--- config.mk ---
export PLATFORM = asap7
export DESIGN_NAME = usb_bus_ctrl
export DESIGN_NICKNAME = d
export VERILOG_FILES = /design/src/rtl/usb_utmi_pkg.sv /design/src/rtl/usb_bus_ctrl.sv
export SDC_FILE = /design/constraint.sdc
export NUM_CORES = 1
export LEC_CHECK = 0
export BUFFER_PORTS_ARGS = -buffer_cell BUFx2_ASAP7_75t_R
export CAP_MARGIN = 0
export CORE_ASPECT_RATIO = 0.8
export CORE_MARGIN = 1.2
export CORE_UTILIZATION = 60
export CORNER = TC
export DETAILED_ROUTE_END_ITERATION = 7
export GPL_ROUTABILITY_DRIVEN = 0
export PLACE_DENSITY = 0.81
export SETUP_SLACK_MARGIN = 40.0
export SLEW_MARGIN = 30
export SYNTH_ARGS = -nofsm -noshare
export SYNTH_HDL_FRONTEND = slang
export SYNTH_SLANG_ARGS = --single-unit
--- constraint.sdc ---
# times in ps, capacitances in fF
create_clock -name clk -period 470 [get_ports clk]
set_input_delay 94 -clock clk [delete_from_list [all_inputs] [get_ports clk]]
set_output_delay 94 -clock clk [all_outputs]
set_load 5 [all_outputs]
--- src/rtl/usb_utmi_pkg.sv ---
// usb_utmi_pkg
//   Shared UTMI-side types for the FS UTM: recovered line state encoding,
//   the bus-level sequencer state, and FS 48 MHz timing constants that the
//   bus controller parameters default to.
package usb_utmi_pkg;

  typedef enum logic [1:0] {
    LS_SE0 = 2'd0,
    LS_DJ  = 2'd1,
    LS_DK  = 2'd2,
    LS_SE1 = 2'd3
  } utmi_line_state_t;

  typedef enum logic [2:0] {
    ST_DETACHED  = 3'd0,
    ST_ATTACHED  = 3'd1,
    ST_BUS_RESET = 3'd2,
    ST_ACTIVE    = 3'd3,
    ST_SUSPEND   = 3'd4,
    ST_RESUME    = 3'd5,
    ST_WAKEUP    = 3'd6
  } usb_bus_state_t;

  // FS timing at 48 MHz
  localparam int unsigned FS_CONNECT_DLY_CYC = 4800;    // 100 us
  localparam int unsigned FS_SE0_RST_CYC     = 120;     // 2.5 us
  localparam int unsigned FS_IDLE_SUSP_CYC   = 144000;  // 3 ms
  localparam int unsigned FS_WAKEUP_IDLE_CYC = 240000;  // 5 ms
  localparam int unsigned FS_WAKEUP_DRV_CYC  = 96000;   // 2 ms
  localparam int unsigned FS_CNT_W           = 18;

endpackage

--- src/rtl/usb_bus_ctrl.sv ---
// usb_bus_ctrl
//   Bus-level sequencer for the FS UTM. Owns the D+ pull-up (attach/detach),
//   detects host bus reset, suspend and host resume from the recovered line
//   state, and sequences device remote wakeup by asking the transmitter to
//   drive K.
// Ports:
//   clk               48 MHz clock
//   rst               async reset, active low
//   connect_en        soft-connect request
//   line_state        utmi_line_state_t from usb_utm
//   remote_wakeup_req single-cycle remote wakeup request
//   pu                D+ pull-up enable
//   drive_k           transmitter K drive request
//   bus_reset         level, high while bus reset is seen
//   suspend           level, high while suspended (incl. resume/wakeup)
//   resume_pulse      one-cycle strobe on leaving suspend via resume
//   bus_state         current usb_bus_state_t
module usb_bus_ctrl
  import usb_utmi_pkg::*;
#(
  parameter int unsigned CONNECT_DLY_CYC = FS_CONNECT_DLY_CYC,
  parameter int unsigned SE0_RST_CYC     = FS_SE0_RST_CYC,
  parameter int unsigned IDLE_SUSP_CYC   = FS_IDLE_SUSP_CYC,
  parameter int unsigned WAKEUP_IDLE_CYC = FS_WAKEUP_IDLE_CYC,
  parameter int unsigned WAKEUP_DRV_CYC  = FS_WAKEUP_DRV_CYC,
  parameter int unsigned CNT_W           = FS_CNT_W
) (
  input  logic       clk,
  input  logic       rst,
  input  logic       connect_en,
  input  logic [1:0] line_state,
  input  logic       remote_wakeup_req,
  output logic       pu,
  output logic       drive_k,
  output logic       bus_reset,
  output logic       suspend,
  output logic       resume_pulse,
  output logic [2:0] bus_state
);

  // Thresholds are "last cycle" values: cnt holds run length - 1 while the
  // run is in progress, so reaching N-1 means N qualifying cycles seen.
  localparam logic [CNT_W-1:0] CONN_LAST = CNT_W'(CONNECT_DLY_CYC - 1);
  localparam logic [CNT_W-1:0] SE0_LAST  = CNT_W'(SE0_RST_CYC - 1);
  localparam logic [CNT_W-1:0] IDLE_LAST = CNT_W'(IDLE_SUSP_CYC - 1);
  localparam logic [CNT_W-1:0] WAKE_MIN  = CNT_W'(WAKEUP_IDLE_CYC);
  localparam logic [CNT_W-1:0] DRV_LAST  = CNT_W'(WAKEUP_DRV_CYC - 1);

  usb_bus_state_t   state, nxt;
  utmi_line_state_t ls_q, ls_in;
  logic [CNT_W-1:0] cnt, nxt_cnt, cnt_inc;
  logic             ls_chg, se0_edge;
  logic             is_se0, is_j, is_k;

  assign ls_in    = utmi_line_state_t'(line_state);
  // ls_q and cnt update on the same edge, so a change clears cnt in step
  // with the new run starting in ls_q.
  assign ls_chg   = (ls_in != ls_q);
  assign se0_edge = ls_chg && (ls_in == LS_SE0 || ls_q == LS_SE0);
  assign cnt_inc  = (cnt == '1) ? cnt : cnt + 1'b1;
  assign is_se0   = (ls_q == LS_SE0);
  assign is_j     = (ls_q == LS_DJ);
  assign is_k     = (ls_q == LS_DK);

  always_comb begin
    nxt     = state;
    nxt_cnt = cnt_inc;
    unique case (state)
      ST_DETACHED: begin
        nxt_cnt = connect_en ? cnt_inc : '0;
        if (connect_en && cnt == CONN_LAST) nxt = ST_ATTACHED;
      end
      ST_ATTACHED: begin
        // only a bus reset matters before the host has enumerated us
        nxt_cnt = ls_chg ? '0 : cnt_inc;
        if (is_se0 && cnt >= SE0_LAST) nxt = ST_BUS_RESET;
      end
      ST_BUS_RESET: begin
        if (!is_se0) nxt = ST_ACTIVE;
      end
      ST_ACTIVE: begin
        nxt_cnt = ls_chg ? '0 : cnt_inc;
        if (is_se0 && cnt >= SE0_LAST)     nxt = ST_BUS_RESET;
        else if (is_j && cnt >= IDLE_LAST) nxt = ST_SUSPEND;
      end
      ST_SUSPEND: begin
        // cnt is time suspended, but restarts around SE0 so the same counter
        // can qualify a bus reset; an SE0 glitch only delays wakeup eligibility
        nxt_cnt = se0_edge ? '0 : cnt_inc;
        if (is_se0 && cnt >= SE0_LAST)                  nxt = ST_BUS_RESET;
        else if (is_k)                                  nxt = ST_RESUME;
        else if (remote_wakeup_req && cnt >= WAKE_MIN)  nxt = ST_WAKEUP;
      end
      ST_RESUME: begin
        // EOP after host K ends resume
        if (is_se0) nxt = ST_ACTIVE;
      end
      ST_WAKEUP: begin
        if (cnt >= DRV_LAST) nxt = ST_RESUME;
      end
      default: nxt = ST_DETACHED;
    endcase
    if (!connect_en) nxt = ST_DETACHED;
    if (nxt != state) nxt_cnt = '0;
  end

  always_ff @(posedge clk or negedge rst) begin
    if (!rst) begin
      state        <= ST_DETACHED;
      cnt          <= '0;
      ls_q         <= LS_DJ;
      pu           <= 1'b0;
      drive_k      <= 1'b0;
      bus_reset    <= 1'b0;
      suspend      <= 1'b0;
      resume_pulse <= 1'b0;
    end else begin
      state        <= nxt;
      cnt          <= nxt_cnt;
      ls_q         <= ls_in;
      pu           <= (nxt != ST_DETACHED);
      drive_k      <= (nxt == ST_WAKEUP);
      bus_reset    <= (nxt == ST_BUS_RESET);
      suspend      <= (nxt == ST_SUSPEND) || (nxt == ST_RESUME) || (nxt == ST_WAKEUP);
      resume_pulse <= (state == ST_RESUME) && (nxt == ST_ACTIVE);
    end
  end

  assign bus_state = state;

endmodule

* Yosys cells after proc, flatten, opt, wreduce, memory -nomap -nowiden
Index checks and enable logic that the tools add are counted.
Word-level totals: flip-flop bits (word level) 28, input port bits 6, output and inout port bits 8
Cells by class: add/sub/neg operators 1, order comparisons 4, equal/unequal tests 17, multiplexer cells 18, reduce and logical (&&, ||, !) cells 14
Operator list (number):
- two-way mux 18 bit | 5
- case mux 18 bit (3 select lines) | 1
- greater-or-equal comparator 18 bit, second input constant | 2
- two-way mux 3 bit | 11
- case mux 3 bit (7 select lines) | 1
- adder 18 x 1 -> 18 bit, second input constant | 1
- equality test 18 x 13 -> 1 bit, second input constant | 1
- equality test 18 bit, second input constant | 1
- equality test 3 bit, second input constant | 6
- greater-or-equal comparator 18 x 17 -> 1 bit, second input constant | 1
- greater-or-equal comparator 18 x 7 -> 1 bit, second input constant | 1
- equality test 3 x 2 -> 1 bit, second input constant | 4
- logical AND 1 bit | 6
- logical NOT 2 bit | 2
- equality test 3 x 1 -> 1 bit, second input constant | 1
- logical NOT 3 bit | 1
- logical OR 1 bit | 3
- != test 3 bit | 1
- nonzero test 3 bit | 1
- equality test 2 x 1 -> 1 bit, second input constant | 1
- equality test 2 bit, second input constant | 1
- != test 2 bit | 1
- OR reduction 2 bit | 1

* Longest topological paths before layout
Gate-level depths: netlist of the first run.
depth in word-level cells 10, depth in mapped cells 11, depth with buffers taken out 8

* Worst setup path after synthesis of the first run
No wires, ideal clock.
path kind reg2reg, start point register cnt[0], end point register cnt[11], arrival time 388.0 ps, data required time 451.1 ps, setup slack 63.0 ps, stages on the path, launching flop included 10, path buffers 1, clock period less this slack 407.0 ps, cells stage by stage DFFASRHQNx1 > OR4x1 > OR3x1 > OR5x1 > AO32x1 > OA31x2 > XNOR2x1 > NOR3x1 > BUFx3 > AND3x4
On the way: cells in the longest elaborated chain, start to end 9, elaborated cells between the ends (all ways) 28, those cells by class add/sub (1); order compare (4); eq/ne (3); mux (16); reduce/logical (4)
Ends and longest elaborated chain:
- from (decl) | RTL line usb_bus_ctrl.sv:51 | logic [CNT_W-1:0] cnt, nxt_cnt, cnt_inc;
- from (signal assigned) | RTL line usb_bus_ctrl.sv:119 | cnt <= nxt_cnt;
- greater-or-equal comparator 18 bit | RTL line usb_bus_ctrl.sv:92 | else if (remote_wakeup_req && cnt >= WAKE_MIN) nxt = ST_WAKEUP;
- logical AND 1 bit | RTL line usb_bus_ctrl.sv:92
- two-way mux 3 bit | RTL line usb_bus_ctrl.sv:92
- two-way mux 3 bit | RTL line usb_bus_ctrl.sv:91 | else if (is_k) nxt = ST_RESUME;
- two-way mux 3 bit | RTL line usb_bus_ctrl.sv:90 | if (is_se0 && cnt >= SE0_LAST) nxt = ST_BUS_RESET;
- case mux 3 bit (7 select lines) * | RTL line usb_bus_ctrl.sv:68 | unique case (state)
- two-way mux 3 bit * | RTL line usb_bus_ctrl.sv:103 | if (!connect_en) nxt = ST_DETACHED;
- via nxt[1] | RTL line usb_bus_ctrl.sv:49 | usb_bus_state_t state, nxt;
- != test 3 bit * | RTL line usb_bus_ctrl.sv:104 | if (nxt != state) nxt_cnt = '0;
- two-way mux 18 bit * | RTL line usb_bus_ctrl.sv:104
- via nxt_cnt[11] | RTL line usb_bus_ctrl.sv:51
The timed path passes the listed nets; every way through them passes the cells marked *.

* Worst setup path in the final report of the first run
start point register cnt[5], end point register cnt[9]
The elaborated chain is that of the path after synthesis.

==> metrics.cfg, run 1 <==
[worst_hold_path]
hold_class=in2reg

[critical_path]
worstSetupPathType=reg2reg
critPathCaptureType=flop
rr_startpoint=cnt[5]
cp-endpoint=cnt[9]
critPathSlowestCell=DFFASRHQNx1
reg2reg_setup_slack_ps=52
crit_required_ps=502
path_cells=OR3x1, OR3x2, OR5x1, AO32x1, OA31x2, XNOR2x1, OR3x2, AOI211x1
r2r_end=cnt[9]
startpoint_type=flop
cp_data_arrival_time_ps=450
r2r_cells=8
slowest_delay_ps=79
worstPathMaxFanout=5
cp-startpoint=cnt[5]
critPathMostFrequentCell=OR3x2

[cts]
cts.sinks=27
clk_pin_slew_ps=46
cts.htree.levels=1
cts_tree=built
cts-buffers-inserted=3
clk_path_buf_depth=2
ctsRootBufferMaster=BUFx2
clock_latency_ps=53

[route]
wl_per_cell_um=1.82
drt_iter0_drc=19
drc=0
viasPerCell=7.14
wl_um=501
ant_nets=0
vias=1964
firstDrtPassIters=3

[sta]
finalHoldViolCount=0
fin_crit_ps=418
final_max_slew_viol_count=0
grt_setup_unrepaired=no
post-route-period-util=0.889
maxSlewHeadroom=0.627
setup-violations-final=0
tightestPinTransition_ps=119
finalWorstSetupSlack_ps=52.1
fin_worst_skew_ps=6.59
fmax_ghz=2.39
fin_setup_tns_ps=0

[pwr]
power_leakage_nw=24.8
vdd_drop_max_mv=1.72
p_per_area_nw_per_um2=4840

[global_routing]
grt_pass1_wl_um=811
track_usage=0.0742
grt_pass1_vias=1744
gr-total-overflow=0
grt_max_degree=28

[floorplanning]
core_um2=42.3
die_h_um=8.43
rows=21
initial_core_util=0.645
pin_count=14
die_x_um=9.93
die_area_um2=83.7

[synthesis]
ys_ff_latch=27
yosysSeqAreaShare=0.376
synth_flop_cell=DFFASRHQNx1
synthCells=194
syn-cell-area_um2=27.2
yosysUniqueCellTypes=32
syn_area_per_cell_um2=0.140
yosysWarnings=1
async_flop_share=1.00

[placed_design]
dp_worst_setup_slack_ps=23.9
dp_hpwl_um=379
io_buffers=13

[run]
drv_cap=0

[cells_and_area]
layout-drive-gt1-share=0.330
nNetsFinal=240
ff_latch_area_um2=10.2
syn_to_final_growth_pct=13.5
fillers=236
diodes=0
multi_input_area_um2=15.2

[run_status]
status=finished clean

[through the flow]
step / utilization / cells / hold WS, ps / power [mW] / instance area, um^2
6_report: 0.732 / 275 / 38.1 / 0.150 / 30.9
5_1_grt: 0.732 / 275 / 36.2 / 0.155 / 30.9
4_1_cts: 0.725 / 272 / 39.1 / 0.149 / 30.6
3_5_place_dp: 0.705 / 265 / 76.8 / 0.110 / 29.8
3_3_place_gp: 0.705 / 265 / 75.1 / 0.109 / 29.8
2_1_floorplan: - / 220 / 67.3 / 0.101 / 28.4
[layout by cell type (no fill, tap or decap), types with 2 or more instances in the layout]
| master | n |
|---|---|
| AND2x2 | 16 |
| AND3x1 | 8 |
| AND4x1 | 8 |
| AND5x1 | 2 |
| AO21x1 | 11 |
| AO221x1 | 4 |
| AO32x1 | 2 |
| AOI211x1 | 5 |
| AOI21x1 | 2 |
| BUFx2 | 16 |
| BUFx3 | 10 |
| DFFASRHQNx1 | 27 |
| INVx1 | 18 |
| NAND2x1 | 7 |
| NOR2x1 | 5 |
| NOR3x1 | 3 |
| OA211x2 | 4 |
| OA21x2 | 8 |
| OAI21x1 | 3 |
| OR2x2 | 5 |
| OR3x1 | 12 |
| OR3x2 | 2 |
| OR4x1 | 4 |
| OR5x1 | 5 |
| TIEHIx1 | 27 |
| XNOR2x1 | 2 |
| XNOR2x2 | 5 |
| XOR2x2 | 5 |
[layout make-up]
class	count	share of cell area
clock buffers	4	0.0137
inverters	18	0.0255
multi-input cells	134	0.493
flip-flops and latches	27	0.331
well taps	42	0.0396
tie cells	27	0.0382
repair buffers	23	0.0590
[power breakdown]
group	internal, mW	switching, mW
clock network	0.0156	0.0202
logic	0.0237	0.0355
registers	0.0491	0.00547
total	0.0883	0.0612
[layer usage]
layer / global-route usage / wire length, um / up-vias
M1: - / - / 737
M2: 0.163 / 176 / 1084
M3: 0.165 / 266 / 130
M4: 0.0179 / 47 / 13
M5: 0.0126 / 10 / 0
M6: 0 / 0 / 0
M7: 0 / 0 / -
[cells in the mapped netlist (3+ instances only)]
master	instances	area share
DFFASRHQNx1	27	0.38
INVx1	18	0.029
AND2x2	16	0.051
OR3x1	14	0.045
AO21x1	11	0.035
BUFx2	9	0.024
AND3x1	8	0.026
AND4x1	8	0.030
OA21x2	8	0.030
NAND2x1	7	0.022
AOI211x1	5	0.032
BUFx3	5	0.016
NOR2x1	5	0.016
OR2x2	5	0.016
OR5x1	5	0.021
XNOR2x2	5	0.029
XOR2x2	5	0.029
AO221x1	4	0.021
NOR3x1	4	0.024
OA211x2	4	0.017
OR4x1	4	0.015
OAI21x1	3	0.013
[worst min path at each step]
stage / from / cells after the start / to
after global routing: line_state[1] / 1 / ls_q[1]
final: line_state[1] / 1 / ls_q[1]
after global placement: cnt[3] / 2 / cnt[3]
after floorplan: rst / 0 / ls_q[0]
after CTS: line_state[1] / 1 / ls_q[1]
after detailed placement: cnt[3] / 2 / cnt[3]
[sequential cells by signal (all words and copies together), names as in the netlist]
| name | count |
|---|---|
| pu | 1 |
| ls_q | 2 |
| resume_pulse | 1 |
| drive_k | 1 |
| bus_state | 3 |
| cnt | 18 |
| bus_reset | 1 |
[cells by family after synthesis]
kind of cell / after synthesis / share of synthesized area
AND/OR/NAND/NOR: 81 / 0.299
AO/OA/AOI/OAI: 41 / 0.183
buffers and inverters: 32 / 0.0691
flip-flops: 27 / 0.376
XOR/XNOR: 12 / 0.0717
other: 1 / 0.00161
[timing repair]
item	4_1_cts	5_1_grt
hold buffers	0	0
endpoints found under the setup margin	18	7
setup buffers	3	3
pin swaps	0	0
resized for setup	1	2
[worst max-delay path, delay by kind of cell (launching register included)]
kind | cells | cell delay [ps]
flops | 1 | 79
simple gates | 4 | 195
xor+xnor | 1 | 33
compound gates | 3 | 87
(Power assumes the default switching activity.)
==> run 2, diff against run 1 <==
- ABC_AREA: default -> 1
- CORE_UTILIZATION: 60 -> 62
- PLACE_DENSITY: 0.81 -> 0.82
==> run 2 against run 1 <==
Core utilization decreased by 1.7 points; non-clock buffer count increased by 6; final area increased by 36%; sequential power decreased by 25%; power decreased by 45%; first-iteration DRC count increased to 3.2 times the previous value; sequential cell count unchanged; clock power decreased by 17%; cell count increased by 43%; register-to-register slack improved by 3 ps.
==> metrics.cfg, run 2 <==
[global_routing]
grt_pass1_vias=2232  ; was 1,744
grt_pass1_wl_um=1070  ; was 811 um
track_usage=0.0792  ; was 0.0742
grt_max_degree=28  ; unchanged
gr-total-overflow=0  ; unchanged

[sta]
post-route-period-util=0.884  ; was 0.889
fmax_ghz=2.41  ; was 2.39 GHz
final_max_slew_viol_count=0  ; unchanged
fin_worst_skew_ps=7.45  ; was 6.59 ps
fin_setup_tns_ps=0  ; unchanged
finalHoldViolCount=0  ; unchanged
maxSlewHeadroom=0.620  ; was 0.627
finalWorstSetupSlack_ps=54.6  ; was 52.1 ps
fin_crit_ps=415  ; was 418 ps
tightestPinTransition_ps=122  ; was 119 ps
setup-violations-final=0  ; unchanged
grt_setup_unrepaired=no  ; unchanged

[cells_and_area]
nNetsFinal=350  ; was 240
fillers=329  ; was 236
layout.cells.non_filler=393  ; was 275
largest_reg_flops=18  ; unchanged
final_cell_mix=44 x INVx1, 36 x NOR2x1, 28 x NAND2x1  ; was 27 x DFFASRHQNx1, 27 x TIEHIx1, 18 x INVx1
final_common_cell=INVx1
diodes=0  ; unchanged
top_register=cnt  ; unchanged
ff_latch_area_um2=10.2  ; unchanged
layout-drive-gt1-share=0.257  ; was 0.330
syn_to_final_growth_pct=10.7  ; was 13.5%
multi_input_area_um2=23.8  ; was 15.2 um^2

[route]
m2_length_um=266  ; was 176 um
drt_iter0_drc=60  ; was 19
wl_per_cell_um=1.63  ; was 1.82 um
vias=2466  ; was 1,964
ant_nets=0  ; unchanged
routed.top_layer=M5  ; unchanged
wl_um=642  ; was 501 um
dr_wl_m3_um=305  ; was 266 um
drc=0  ; unchanged
viasPerCell=6.27  ; was 7.14
firstDrtPassIters=4  ; was 3
route.m4.wl_um=62  ; was 47 um

[synthesis]
ys_top_cells_by_count=44 x INVx1, 36 x NOR2x1, 28 x NAND2x1  ; was 27 x DFFASRHQNx1, 18 x INVx1, 16 x AND2x2
yosysTopAreaCell=DFFASRHQNx1  ; unchanged
synthCells=295  ; was 194
syn-cell-area_um2=37.9  ; was 27.2 um^2
synth_area_leaders=DFFASRHQNx1 27%, NOR3x2 8.5%, NOR2x1 8.3%, NAND2x1 6.5%, INVx1 5.1%  ; was DFFASRHQNx1 38%, AND2x2 5.1%, OR3x1 4.5%, AO21x1 3.5%, AOI211x1 3.2%
async_flop_share=1.00  ; unchanged
yosysUniqueCellTypes=30  ; was 32
yosysSeqAreaShare=0.270  ; was 0.376
ys_ff_latch=27  ; unchanged
synth_flop_cell=DFFASRHQNx1  ; unchanged
synth_most_common_cell=INVx1  ; was DFFASRHQNx1
yosysWarnings=1  ; unchanged
syn_area_per_cell_um2=0.128  ; was 0.140 um^2
yosysTopAreaCellShare=0.270  ; was 0.376

[floorplanning]
core_um2=58.7  ; was 42.3 um^2
die_x_um=11.1  ; was 9.93 um
die_h_um=9.39  ; was 8.43 um
initial_core_util=0.645  ; about the same
pin_count=14  ; unchanged
die_area_um2=105  ; was 83.7 um^2
rows=25  ; was 21

[critical_path]
cp_data_arrival_time_ps=451  ; was 450 ps
crit_required_ps=506  ; was 502 ps
startpoint_type=flop  ; unchanged
worstSetupPathType=reg2reg  ; unchanged
worstPathMaxFanout=7  ; was 5
critPathCaptureType=flop  ; unchanged

[pwr]
vdd_drop_max_mv=0.963  ; was 1.72 mV
power_leakage_nw=35.4  ; was 24.8 nW
p_per_area_nw_per_um2=1950  ; was 4840 nW/um^2

[cts]
cts.sinks=27  ; unchanged
clk_path_buf_depth=2  ; unchanged
ctsRootBufferMaster=BUFx2  ; unchanged
clk_pin_slew_ps=51  ; was 46 ps
cts.htree.levels=1  ; unchanged
clock_latency_ps=55  ; was 53 ps
hold_buffers=0  ; unchanged
cts-buffers-inserted=3  ; unchanged
cts_tree=built  ; unchanged

[placed_design]
dp_hpwl_um=528  ; was 379 um
dp_worst_setup_slack_ps=54.0  ; was 23.9 ps
dp_cells=380  ; was 265
io_buffers=13  ; unchanged

[worst_hold_path]
hold_class=in2reg  ; unchanged

[run_status]
status=finished clean  ; unchanged

[run]
drv_cap=0  ; unchanged

==> run 2: cell count changes after synthesis, sizes merged, moves of 7 or more <==
cell   change
NAND3      +8
NOR3      +17
AOI21     +10
INV       +33
AO21       +7
AND3       +7
NOR2      +38
OAI21     +13
NAND2     +28
==> run 2: what timing repair did <==
| item | 4_1_cts | 5_1_grt |
|---|---|---|
| setup endpoints to repair | 0 | 18 |
| gates resized for setup | 0 | 1 |
| endpoints found under the hold margin | 0 | 0 |
| setup buffers | 0 | 9 |
==> run 2: layer usage <==
metal / global-route usage / vias to the layer above
M3: 0.152 / 122
M6: 0 / 0
M7: 0 / -
M4: 0.0158 / 8
M5: 0.0113 / 0
M1: - / 991
M2: 0.205 / 1345
==> run 2: worst paths after layout <==
path | startpoint | end | slack (ps) | cells past startpoint
min in group asynchronous | rst | ls_q[1] | 48 | 1
worst min register to register | cnt[6] | cnt[6] | 96 | 3
worst max register to register | cnt[1] | cnt[8] | 55 | 12
worst max-delay path | cnt[1] | cnt[8] | 55 | 12
max in group asynchronous | rst | ls_q[0] | 366 | 1
worst min-delay path | line_state[1] | ls_q[1] | 34 | 1
==> run 2: cell families after synthesis <==
kind of cell    synth area share
simple gates               0.459
flops                      0.270
buf+inv                    0.100
other cells              0.00115
xor+xnor                  0.0254
compound gates             0.144
==> run 2: through the flow <==
| step | power, mW | hold WS (ps) | util | cell area [um^2] |
|---|---|---|---|---|
| 5_1_grt | 0.0852 | 31.4 | 0.715 | 41.9 |
| 3_3_place_gp | 0.0535 | 93.9 | 0.694 | 40.8 |
| 4_1_cts | 0.0824 | 33.5 | 0.700 | 41.1 |
| 3_5_place_dp | 0.0536 | 96.5 | 0.694 | 40.8 |
| 2_1_floorplan | 0.0503 | 67.3 | - | 39.0 |
| 6_report | 0.0818 | 33.8 | 0.715 | 41.9 |
==> run 2: critical path, stage by stage, from the launching register on <==
cell and delay, ps:
DFFASRHQNx1 95, NOR3x2 35, NAND2x2 27, NOR2x2 19, AND2x4 24, NOR2x2 14
NOR2x2 14, NOR2x1 14, NOR2x1 14, AOI21x1 28, XOR2x2 50, BUFx6f 34
NOR3x2 17
==> run 2: cell type report <==
type | instances | area share
clock inverter | 1 | 0.00209
inverter | 51 | 0.0570
multi-input combinational | 205 | 0.568
tie | 27 | 0.0282
timing repair buffer | 29 | 0.0608
clock buffer | 3 | 0.00522
sequential | 27 | 0.244
tap | 50 | 0.0348
==> run 2: report_power, final <==
group	switching (mW)	leakage, nW	internal (mW)
Clock	0.0219	0.307	0.00778
Sequential	0.00158	3.91	0.0392
Combinational	0.00742	31.2	0.00389
Total	0.0309	35.4	0.0508
